$ cat config.mk
export PLATFORM = ihp-sg13g2
export DESIGN_NAME = alu_share_arbiter
export DESIGN_NICKNAME = d
export VERILOG_FILES = /design/src/rtl/alu_pkg.sv /design/src/rtl/alu_arb_pick.sv /design/src/rtl/alu_share_arbiter.sv
export SDC_FILE = /design/constraint.sdc
export NUM_CORES = 1
export LEC_CHECK = 0
export BUFFER_PORTS_ARGS = -buffer_cell sg13g2_buf_4
export CAP_MARGIN = 10
export CORE_MARGIN = 35
export CORE_UTILIZATION = 40
export CTS_CLUSTER_SIZE = 4
export DETAILED_ROUTE_END_ITERATION = 6
export GPL_TIMING_DRIVEN = 0
export PLACE_DENSITY = 0.68
export SLEW_MARGIN = 20
export SYNTH_ARGS = -nofsm -noshare
export SYNTH_HDL_FRONTEND = slang
export SYNTH_SLANG_ARGS = --single-unit
$ cat constraint.sdc
create_clock -name clk_i -period 1.2 [get_ports clk_i]
set_input_delay 0.24 -clock clk_i [delete_from_list [all_inputs] [get_ports clk_i]]
set_output_delay 0.24 -clock clk_i [all_outputs]
set_load 0.05 [all_outputs]
$ cat src/rtl/alu_pkg.sv
// alu_pkg: shared constants and types for the shared-ALU arbiter.
//   ALU_CTRL_W  width of the ALU op code
//   alu_op_e    ALU op codes understood by the external ALU
//   arb_slot_e  per-requester slot state (IDLE -> INFLIGHT -> RESP)
package alu_pkg;

  localparam int ALU_CTRL_W = 4;

  typedef enum logic [3:0] {
    ADD  = 4'd0,
    SUB  = 4'd1,
    AND  = 4'd2,
    OR   = 4'd3,
    XOR  = 4'd4,
    SLL  = 4'd5,
    SRA  = 4'd6,
    SRL  = 4'd7,
    SLT  = 4'd8,
    SLTU = 4'd9
  } alu_op_e;

  typedef enum logic [1:0] {
    IDLE     = 2'd0,
    INFLIGHT = 2'd1,
    RESP     = 2'd2
  } arb_slot_e;

endpackage

$ cat src/rtl/alu_arb_pick.sv
// alu_arb_pick: combinational grant picker for the shared ALU.
//   elig_i        eligible requesters
//   last_grant_i  previous winner (only with ALU_ARB_RR_EN)
//   gnt_o         one-hot grant, zero when nobody is eligible
//   gnt_idx_o     index of the winner (0 when no grant)
// Macro ALU_ARB_RR_EN: defined -> round-robin starting after last_grant_i;
// undefined -> fixed priority, lowest index wins.
module alu_arb_pick #(
  parameter int NUM_REQ = 2,
  parameter int IDX_W   = 1
) (
  input  logic [NUM_REQ-1:0] elig_i,
`ifdef ALU_ARB_RR_EN
  input  logic [IDX_W-1:0]   last_grant_i,
`endif
  output logic [NUM_REQ-1:0] gnt_o,
  output logic [IDX_W-1:0]   gnt_idx_o
);

`ifdef ALU_ARB_RR_EN
  int   cand;
  logic found;

  // Walk last+1, last+2, ... wrapping; first eligible candidate wins.
  always_comb begin
    gnt_o     = '0;
    gnt_idx_o = '0;
    found     = 1'b0;
    cand      = 0;
    for (int k = 1; k <= NUM_REQ; k++) begin
      cand = int'(last_grant_i) + k;
      if (cand >= NUM_REQ) cand = cand - NUM_REQ;
      if (!found && elig_i[cand]) begin
        found       = 1'b1;
        gnt_o[cand] = 1'b1;
        gnt_idx_o   = IDX_W'(cand);
      end
    end
  end
`else
  // Scan from the top down so the lowest eligible index is the last writer.
  always_comb begin
    gnt_o     = '0;
    gnt_idx_o = '0;
    for (int i = NUM_REQ - 1; i >= 0; i--) begin
      if (elig_i[i]) begin
        gnt_o     = '0;
        gnt_o[i]  = 1'b1;
        gnt_idx_o = IDX_W'(i);
      end
    end
  end
`endif

endmodule

$ cat src/rtl/alu_share_arbiter.sv
// alu_share_arbiter: shares one external combinational ALU among NUM_REQ requesters.
//   clk_i/rst_i          clock, synchronous active-high reset
//   req_valid_i/ready_o  request handshake; ready is a one-hot grant
//   req_ctrl_i/op1/op2   per-requester op code and operands (flattened slices)
//   rsp_valid_o/ready_i  per-requester result handshake
//   rsp_data_o           per-requester result slot
//   alu_ctrl_o/op1/op2   registered ALU inputs (zero when no op is issued)
//   alu_out_i            ALU combinational result
// Macro ALU_ARB_RR_EN: round-robin arbitration; otherwise fixed priority (req 0 highest).
// Timing: grant in cycle N, ALU driven in N+1 and result captured, rsp_valid_o in N+2.
module alu_share_arbiter
  import alu_pkg::*;
#(
  parameter int DATA_WIDTH = 32,
  parameter int NUM_REQ    = 2
) (
  input  logic                          clk_i,
  input  logic                          rst_i,
  input  logic [NUM_REQ-1:0]            req_valid_i,
  output logic [NUM_REQ-1:0]            req_ready_o,
  input  logic [NUM_REQ*ALU_CTRL_W-1:0] req_ctrl_i,
  input  logic [NUM_REQ*DATA_WIDTH-1:0] req_op1_i,
  input  logic [NUM_REQ*DATA_WIDTH-1:0] req_op2_i,
  output logic [NUM_REQ-1:0]            rsp_valid_o,
  input  logic [NUM_REQ-1:0]            rsp_ready_i,
  output logic [NUM_REQ*DATA_WIDTH-1:0] rsp_data_o,
  output logic [ALU_CTRL_W-1:0]         alu_ctrl_o,
  output logic [DATA_WIDTH-1:0]         alu_op1_o,
  output logic [DATA_WIDTH-1:0]         alu_op2_o,
  input  logic [DATA_WIDTH-1:0]         alu_out_i
);

  localparam int IDX_W = (NUM_REQ > 1) ? $clog2(NUM_REQ) : 1;

  arb_slot_e                          state_q [NUM_REQ];
  arb_slot_e                          state_d [NUM_REQ];
  logic [NUM_REQ-1:0]                 elig;
  logic [NUM_REQ-1:0]                 gnt;
  logic [IDX_W-1:0]                   gnt_idx;
  logic                               fire;

  logic                               issue_v_q;
  logic [IDX_W-1:0]                   tag_q;
  logic [ALU_CTRL_W-1:0]              ctrl_q;
  logic [DATA_WIDTH-1:0]              op1_q;
  logic [DATA_WIDTH-1:0]              op2_q;
  logic [NUM_REQ-1:0][DATA_WIDTH-1:0] data_q;

  // Eligibility uses only req_valid_i and registered state, so rsp_ready_i
  // never reaches req_ready_o and the drain cycle is never eligible.
  always_comb begin
    elig = '0;
    for (int i = 0; i < NUM_REQ; i++)
      elig[i] = req_valid_i[i] && (state_q[i] == IDLE);
  end

`ifdef ALU_ARB_RR_EN
  logic [IDX_W-1:0] last_grant_q;

  // Reset value NUM_REQ-1 makes requester 0 the first winner.
  always_ff @(posedge clk_i) begin
    if (rst_i)     last_grant_q <= IDX_W'(NUM_REQ - 1);
    else if (fire) last_grant_q <= gnt_idx;
  end
`endif

  alu_arb_pick #(
    .NUM_REQ (NUM_REQ),
    .IDX_W   (IDX_W)
  ) u_pick (
    .elig_i       (elig),
`ifdef ALU_ARB_RR_EN
    .last_grant_i (last_grant_q),
`endif
    .gnt_o        (gnt),
    .gnt_idx_o    (gnt_idx)
  );

  assign fire        = |gnt;
  assign req_ready_o = gnt;

  always_comb begin
    for (int i = 0; i < NUM_REQ; i++) begin
      state_d[i] = state_q[i];
      case (state_q[i])
        IDLE:     if (gnt[i]) state_d[i] = INFLIGHT;
        INFLIGHT: if (issue_v_q && tag_q == IDX_W'(i)) state_d[i] = RESP;
        RESP:     if (rsp_ready_i[i]) state_d[i] = IDLE;
        default:  state_d[i] = IDLE;
      endcase
    end
  end

  // Issue register is cleared on idle cycles so the ALU sees ADD 0+0.
  always_ff @(posedge clk_i) begin
    if (rst_i) begin
      issue_v_q <= 1'b0;
      tag_q     <= '0;
      ctrl_q    <= '0;
      op1_q     <= '0;
      op2_q     <= '0;
      data_q    <= '0;
      for (int i = 0; i < NUM_REQ; i++) state_q[i] <= IDLE;
    end else begin
      issue_v_q <= fire;
      tag_q     <= fire ? gnt_idx : '0;
      ctrl_q    <= fire ? req_ctrl_i[int'(gnt_idx)*ALU_CTRL_W +: ALU_CTRL_W] : '0;
      op1_q     <= fire ? req_op1_i[int'(gnt_idx)*DATA_WIDTH +: DATA_WIDTH] : '0;
      op2_q     <= fire ? req_op2_i[int'(gnt_idx)*DATA_WIDTH +: DATA_WIDTH] : '0;
      for (int i = 0; i < NUM_REQ; i++) begin
        state_q[i] <= state_d[i];
        if (issue_v_q && tag_q == IDX_W'(i)) data_q[i] <= alu_out_i;
      end
    end
  end

  always_comb begin
    rsp_valid_o = '0;
    for (int i = 0; i < NUM_REQ; i++)
      rsp_valid_o[i] = (state_q[i] == RESP);
  end

  assign rsp_data_o = data_q;
  assign alu_ctrl_o = ctrl_q;
  assign alu_op1_o  = op1_q;
  assign alu_op2_o  = op2_q;

endmodule

==> metrics.cfg, run 1 <==
[setup_path]
cp.arrival_ns=1.03
path_cells=nor2_2, nand2_2, buf_8, inv_16, buf_16, buf_16, nor2_2, buf_8
r2r_cells=9
crit_path_end_kind=output port
worstPathRequired_ns=0.96
crit_path_max_fanout=2
slowest_delay_ns=0.18
critPathKind=register to output port
slowest_stage=dfrbpq_2
cp-start-kind=register

[global_routing]
grt_max_degree=17
overflow=0
grt_antenna_before_repair=0
grt_usage=0.0915
grt_pass1_vias=6200
grt_first_pass_wirelength_um=53800

[sta]
fin_hold_ws_ns=0.0426
fmax_mhz=788
finalClockSkew_ns=0.00576
setup_slack_ns=-0.0693
min_period_over_period=1.06
worstMarginPinSlew_ns=0.241
period_needed_ns=1.27
slew_viol_final=0
hold_viol_final=0
drv_fanout=1
slew_headroom=0.904
rsz0062_at_grt=true
finalSetupViolCount=2
tns_ns=-0.133

[drt]
vias_per_cell=5.11
vias=6004
postRouteAntennaNets=0
drc=0
drt-initial-drc-count=261
routedWlPerCell_um=33.5
routed_wirelength_um=39400
firstDrtPassIters=4

[yosys]
ys_top_cells_by_area=dfrbpq_1 61%, nand2_1 13%, a21oi_1 11%, nand3_1 5.6%, buf_8 3.8%
synth_warnings=1
synth_commonest_cells=199 x nand2_1, 138 x dfrbpq_1, 135 x a21oi_1
syn-instance-count=617
synth_cell_types=21
yosysSeqAreaShare=0.612
syn_area_mm2=0.0110
yosysMostFrequentCell=nand2_1
synth_top_area_share=0.612
ys_seq_elements=138
synthFlopType=dfrbpq_1
yosysTopAreaCell=dfrbpq_1
syn_area_per_cell_um2=17.9

[clock_network]
cts_hold_buf=0
cts.sinks=138
cts_made_buffers=49
clk_path_buf_depth=3
h-tree-depth=5
cts_root_buffer=buf_8
path_clk_slew_ns=0.03
cts_tree=done
clk_latency_ns=0.37

[power_and_ir_drop]
switching_power_mw=2.77
p_per_area_mw_per_mm2=756
seq_power_share=0.468
p_clk_frac=0.401
p_comb_frac=0.131
power_switching_share=0.196
peakVddDrop_mv=34.4
leakage_nw=692
p_int_mw=11.3

[placement]
place_inst=1110
place_area_mm2=0.0169
place.gp.congestion=0.630
dp_hpwl_um=33600
port_buffers=308

[die]
fp.dieH_um=236
row_count=43
core_area_mm2=0.0270
initial_utilization=0.409
io_pins=310
die-area_mm2=0.0558
taps=0
die_x_um=236

[run_status]
status=complete, but fails checks
violations=fanout limit, setup timing

[final_layout]
final_cells=1176
postLayoutCellArea_mm2=0.0187
nets=1342
antenna_cells=0
drive_gt1_frac=0.356
synthToLayoutAreaGrowth_pct=69.0

[job]
maxCapViolations=0

[hold_path]
hold_class=input pin to register
min_path_cells=3

## final cells by class
class                   count  area, um^2
fillers                  1303        8320
repair buffers            364        5020
plain buffers              54         813
multi-input cells         421        3470
clock buffers              49        1500
clock inverters            10        54.4
flip-flops and latches    138        6760
inverters                   2        39.9
tie cells                 138        1000
## per-layer routing
layer | GRT usage | vias up | wire, um
Metal5 | 0 | - | 0
Metal4 | 0.00109 | 0 | 783
Metal3 | 0.161 | 113 | 19600
Metal2 | 0.209 | 2740 | 19100
Metal1 | - | 3151 | -
## through the flow
| stage | total power [mW] | setup WS, ns | utilization |
|---|---|---|---|
| 2_1_floorplan | 7.56 | 0.187 | - |
| 3_3_place_gp | 8.37 | 0.0744 | 0.612 |
| 3_5_place_dp | 8.45 | -0.272 | 0.625 |
| 4_1_cts | 14.2 | -0.0979 | 0.688 |
| 5_1_grt | 14.5 | -0.131 | 0.692 |
| 6_report | 14.1 | -0.0693 | 0.692 |
## layout by cell type, fill, tap and decap left out, drive strengths merged
| master | n |
|---|---|
| tiehi | 138 |
| dfrbpq | 138 |
| nor2b | 4 |
| nand2b | 2 |
| inv | 12 |
| nand2 | 199 |
| nand3 | 68 |
| nor2 | 6 |
| nor3 | 1 |
| and2 | 2 |
| buf | 467 |
| a21oi | 135 |
| nand3b | 1 |
| o21ai | 1 |
| a22oi | 2 |
## power groups by stage
stage          clock (mW)  combinational (mW)  sequential [mW]
2_1_floorplan           0               0.533             7.03
3_3_place_gp            0                1.72             6.65
3_5_place_dp            0                1.79             6.66
4_1_cts              5.71                1.83             6.61
5_1_grt              5.95                1.98             6.62
6_report             5.65                1.85             6.61
## final timing paths
path	start	endpoint	slack, ns
hold reg to reg	rsp_data_o[57]	rsp_data_o[57]	0.30
setup / recovery	state_q[0][1]	req_ready_o[1]	-0.07
setup reg to reg	state_q[0][1]	alu_op1_o[0]	0.01
hold / removal	req_op2_i[17]	alu_op2_o[17]	0.04
## registers in the layout, indices dropped and copies added, names as in the netlist
register and flops:
alu_op2_o 32, state_q 4, alu_op1_o 32, rsp_data_o 64, tag_q 1, alu_ctrl_o 4, issue_v_q 1
## what timing repair did
action	CTS	global route
pin swaps	3	7
setup buffers	5	4
endpoints found under the setup margin	11	64
resized for setup	17	16
## kinds of logic after synthesis
kind of cell / synth area share
simple gates: 0.200
compound gates: 0.114
flops: 0.612
buf+inv: 0.0744
other cells: 0.000657
## worst max-delay path, delay by kind of cell (launching register included)
family | cells | cell delay [ns]
buffers and inverters | 5 | 0.33
DFF | 1 | 0.18
and+or+nand+nor | 3 | 0.15
No activity file was read; power rests on OpenSTA's default activity.
==> inputs of run 2 (changes only) <==
- RECOVER_POWER: default -> 25
==> run 2 against run 1 <==
Effect of this change:
- the run still ends with fanout limit, setup timing unresolved
- sequential share of layout area increased by 0.82 points
- clock skew about the same
- wire length about the same
- largest power group unchanged
- via count increased by 0.15%
- combinational power decreased by 4%
- critical endpoint unchanged
- clock power about the same
- setup slack got worse by 0.0029 ns
==> metrics.cfg, run 2 (synthesized netlist as in run 1, its figures left out) <==
[run_status]
status=complete, but fails checks
violations=fanout limit, setup timing

[sta]
fin_hold_ws_ns=0.0420
slew_viol_final=0
drv_fanout=1
fmax_mhz=786
finalSetupViolCount=3
finalClockSkew_ns=0.00603
worstMarginPinSlew_ns=0.275
setup_slack_ns=-0.0722
period_needed_ns=1.27
slew_headroom=0.890
hold_viol_final=0
tns_ns=-0.138
min_period_over_period=1.06
rsz0062_at_grt=true

[global_routing]
overflow=0
grt_pass1_vias=6200
grt_first_pass_wirelength_um=53800
grt_usage=0.0915
grt_max_degree=17
grt_antenna_before_repair=0

[final_layout]
regArea_mm2=0.00676
postLayoutCellArea_mm2=0.0183
layout_commonest_cell=buf_4
largest_register_ffs=64
mostFrequentLayoutCells=251 x buf_4, 198 x nand2_1, 138 x tiehi
nFillCells=1339
nets=1342
antenna_cells=0
drive_gt1_frac=0.305
synthToLayoutAreaGrowth_pct=65.2
multi_input_area_mm2=0.00347

[clock_network]
clk_path_buf_depth=3
path_clk_slew_ns=0.03
cts_hold_buf=0
cts.sinks=138
clk_latency_ns=0.37
cts_root_buffer=buf_8
cts_tree=done
h-tree-depth=5
cts_made_buffers=49

[placement]
place.gp.congestion=0.630
port_buffers=308
dp_hpwl_um=33600
place_area_mm2=0.0169

[setup_path]
slowest_stage=dfrbpq_2
cp.arrival_ns=1.03
path_cells=nor2_2, nand2_2, buf_8, inv_16, buf_16, buf_16, nor2_2, buf_8
crit_path_max_fanout=2
r2r_end=alu_op1_o[0]
crit_path_end_kind=output port
worstPathRequired_ns=0.96
cp-start-kind=register
cp-endpoint=req_ready_o[1]
slowest_delay_ns=0.18
critPathKind=register to output port
ff2ff_setup_slack_ns=0
r2r_cells=9
timing.critical_path.from=state_q[0][1]
r2r-start=state_q[0][1]

[die]
io_pins=310
row_count=43
core_area_mm2=0.0270
die-area_mm2=0.0558
taps=0
initial_utilization=0.409
fp.dieH_um=236
die_x_um=236

[drt]
routedWlPerCell_um=33.5
routed_wirelength_um=39400
vias=6013
firstDrtPassIters=6
drc=0
postRouteAntennaNets=0
vias_per_cell=5.11
drt-initial-drc-count=285

[job]
maxCapViolations=0

[hold_path]
hold_class=input pin to register

[power_and_ir_drop]
leakage_nw=703
p_per_area_mw_per_mm2=769
peakVddDrop_mv=31.4

==> run 2: cell count changes in the layout (fill, tap and decap cells not counted) <==
cell	change
buf_2	-4
buf_1	+60
buf_4	-56
==> run 2: worst min-delay path by stage <==
stage / startpoint / end / slack (ns) / cells past startpoint
finish: req_op2_i[17] / alu_op2_o[17] / 0.04 / 3
global route: req_op2_i[14] / alu_op2_o[14] / 0.02 / 3
CTS: req_op1_i[24] / alu_op1_o[24] / 0.02 / 3
detailed placement: rsp_data_o[36] / rsp_data_o[36] / 0.29 / 2
global placement: rsp_data_o[52] / rsp_data_o[52] / 0.29 / 2
floorplan: state_q[0][0] / state_q[0][0] / 0.29 / 1
==> run 2: per-layer routing <==
| layer | wire, um | GRT usage | vias to the layer above |
|---|---|---|---|
| Metal1 | - | - | 3150 |
| Metal2 | 19100 | 0.209 | 2740 |
| Metal3 | 19400 | 0.161 | 121 |
| Metal4 | 855 | 0.00109 | 2 |
| Metal5 | 53 | 0 | - |
==> run 2: worst max-delay path: cells and delay by family (launching register included) <==
kind | cells | cell delay, ns
and+or+nand+nor | 3 | 0.15
buffers and inverters | 5 | 0.33
DFF | 1 | 0.18
==> run 2: what timing repair did <==
| action | in CTS | in global routing |
|---|---|---|
| endpoints found under the hold margin | 0 | 0 |
| setup buffers | 5 | 4 |
| pin swaps | 3 | 7 |
| setup endpoints to repair | 11 | 64 |
| resized for setup | 17 | 16 |
==> run 2: final cells by class <==
| type | instances | area share |
|---|---|---|
| Sequential cell | 138 | 0.371 |
| Inverter | 2 | 0.00219 |
| Timing Repair Buffer | 364 | 0.253 |
| Multi-Input combinational cell | 421 | 0.190 |
| Tie cell | 138 | 0.0549 |
| Clock inverter | 10 | 0.00298 |
| Clock buffer | 49 | 0.0824 |
| Buffer | 54 | 0.0441 |
==> run 2: where the power goes <==
| group | switching [mW] | internal, mW |
|---|---|---|
| logic | 1.02 | 0.754 |
| registers | 0.0580 | 6.55 |
| clock network | 1.68 | 3.97 |
| total | 2.76 | 11.3 |
==> run 2: per-stage QoR <==
stage / std cells / worst slack (ns) / power (mW) / util
after floorplan: 754 / 0.187 / 7.56 / -
after global placement: 1062 / 0.0744 / 8.37 / 0.612
after detailed placement: 1110 / -0.272 / 8.45 / 0.625
after CTS: 1173 / -0.0979 / 14.2 / 0.688
after global routing: 1176 / -0.131 / 14.5 / 0.676
final: 1176 / -0.0722 / 14.0 / 0.676
==> inputs of run 3 (changes only) <==
- MAX_ROUTING_LAYER: default -> Metal4
==> run 3 against run 2 <==
Effect of this change:
- the flow still finishes with violations (fanout limit, setup timing)
- cell count unchanged
- setup slack got worse by 0.0020 ns
- wire length about the same
- die area unchanged
- design area unchanged
- sequential power about the same
- first-iteration DRC count decreased by 19%
- register-to-register slack about the same
- clock-buffer cell count unchanged
==> metrics.cfg, run 3 (synthesized netlist as in run 1, its figures left out) <==
[die]
fp.dieH_um=236
row_count=43
die_x_um=236
initial_utilization=0.409
io_pins=310
taps=0
die-area_mm2=0.0558
core_area_mm2=0.0270

[drt]
routedWlPerCell_um=33.5
postRouteAntennaNets=0
drc=0
routed_wirelength_um=39500
drt-initial-drc-count=232
vias_per_cell=5.06
vias=5952
firstDrtPassIters=4

[global_routing]
grt_antenna_before_repair=0
grt_usage=0.127
grt_first_pass_wirelength_um=54000
grt_pass1_vias=6241
grt_max_degree=17
overflow=0

[final_layout]
nets=1342
antenna_cells=0
layout_commonest_cell=buf_4
nFillCells=1340
fin_util=0.676
largest_register_ffs=64
mostFrequentLayoutCells=251 x buf_4, 198 x nand2_1, 138 x tiehi
synthToLayoutAreaGrowth_pct=65.2
drive_gt1_frac=0.305

[job]
maxCapViolations=0

[sta]
hold_viol_final=0
drv_fanout=1
slew_headroom=0.884
slew_viol_final=0
rsz0062_at_grt=true
fmax_mhz=785
finalClockSkew_ns=0.00709
period_needed_ns=1.27
min_period_over_period=1.06
finalSetupViolCount=2
worstMarginPinSlew_ns=0.290
tns_ns=-0.141
setup_slack_ns=-0.0742

[run_status]
violations=fanout limit, setup timing
status=complete, but fails checks

[setup_path]
worstPathRequired_ns=0.96
r2r_cells=9
cp.arrival_ns=1.03
slowest_delay_ns=0.18
crit_path_max_fanout=2
path_delay_family=buffers and inverters
crit_path_end_kind=output port
path_cells=nor2_2, nand2_2, buf_8, inv_16, buf_16, buf_16, nor2_2, buf_8
path_buf_inv=5
slowest_stage=dfrbpq_2
critPathKind=register to output port
worst-path-stages=8
cp-start-kind=register

[hold_path]
min_path_cells=3
hold_class=input pin to register

[clock_network]
clk_latency_ns=0.37
cts_tree=done
cts_made_buffers=49
cts.sinks=138
h-tree-depth=5
cts_root_buffer=buf_8
path_clk_slew_ns=0.03
cts_hold_buf=0
clk_path_buf_depth=3

[power_and_ir_drop]
p_total_mw=14.0
p_per_area_mw_per_mm2=769
peakVddDrop_mv=31.5
leakage_nw=703

[placement]
place_ws_ns=-0.272
dp_hpwl_um=33600
place.gp.congestion=0.794
port_buffers=308

[run 3: what timing repair did]
| action | 4_1_cts | 5_1_grt |
|---|---|---|
| resized for setup | 17 | 16 |
| gates cloned | 0 | 0 |
| pin swaps | 3 | 7 |
| endpoints found under the setup margin | 11 | 64 |
| setup buffers | 5 | 4 |
[run 3: cell type report]
| type | count | area (um^2) | area share |
|---|---|---|---|
| Inverter | 2 | 39.9 | 0.00219 |
| Clock inverter | 10 | 54.4 | 0.00298 |
| Multi-Input combinational cell | 421 | 3470 | 0.190 |
| Clock buffer | 49 | 1500 | 0.0824 |
| Tie cell | 138 | 1000 | 0.0549 |
| Timing Repair Buffer | 364 | 4610 | 0.253 |
| Buffer | 54 | 806 | 0.0441 |
| Sequential cell | 138 | 6760 | 0.371 |
[run 3: metal layers]
layer / wire [um] / GRT usage
Metal5: 0 / -
Metal2: 19200 / 0.210
Metal3: 19500 / 0.160
Metal4: 727 / 0.00156
[run 3: report_power, final]
part / switching [mW] / total (mW) / internal (mW)
clock: 1.68 / 5.65 / 3.97
sequential: 0.0578 / 6.60 / 6.55
combinational: 1.02 / 1.78 / 0.753
total: 2.76 / 14.0 / 11.3
[run 3: stage by stage]
step	instances	area, um^2	hold WS (ns)
after floorplan	754	12000	0.288
after global placement	1062	16500	0.286
after detailed placement	1110	16900	0.293
after CTS	1173	18600	0.0223
after global routing	1176	18300	0.0179
final	1176	18300	0.0406
[run 3: path summary, 6_finish.rpt]
kind | from | slack (ns) | end
max | state_q[0][1] | -0.07 | req_ready_o[1]
min | req_op2_i[17] | 0.04 | alu_op2_o[17]
max reg2reg | state_q[0][1] | 0.01 | alu_op1_o[0]
min reg2reg | rsp_data_o[43] | 0.30 | rsp_data_o[43]
[run 3: worst min-delay path, cell delays in order]
cell and delay (ns):
buf_4 0.06, nand2_1 0.03, a21oi_1 0.05
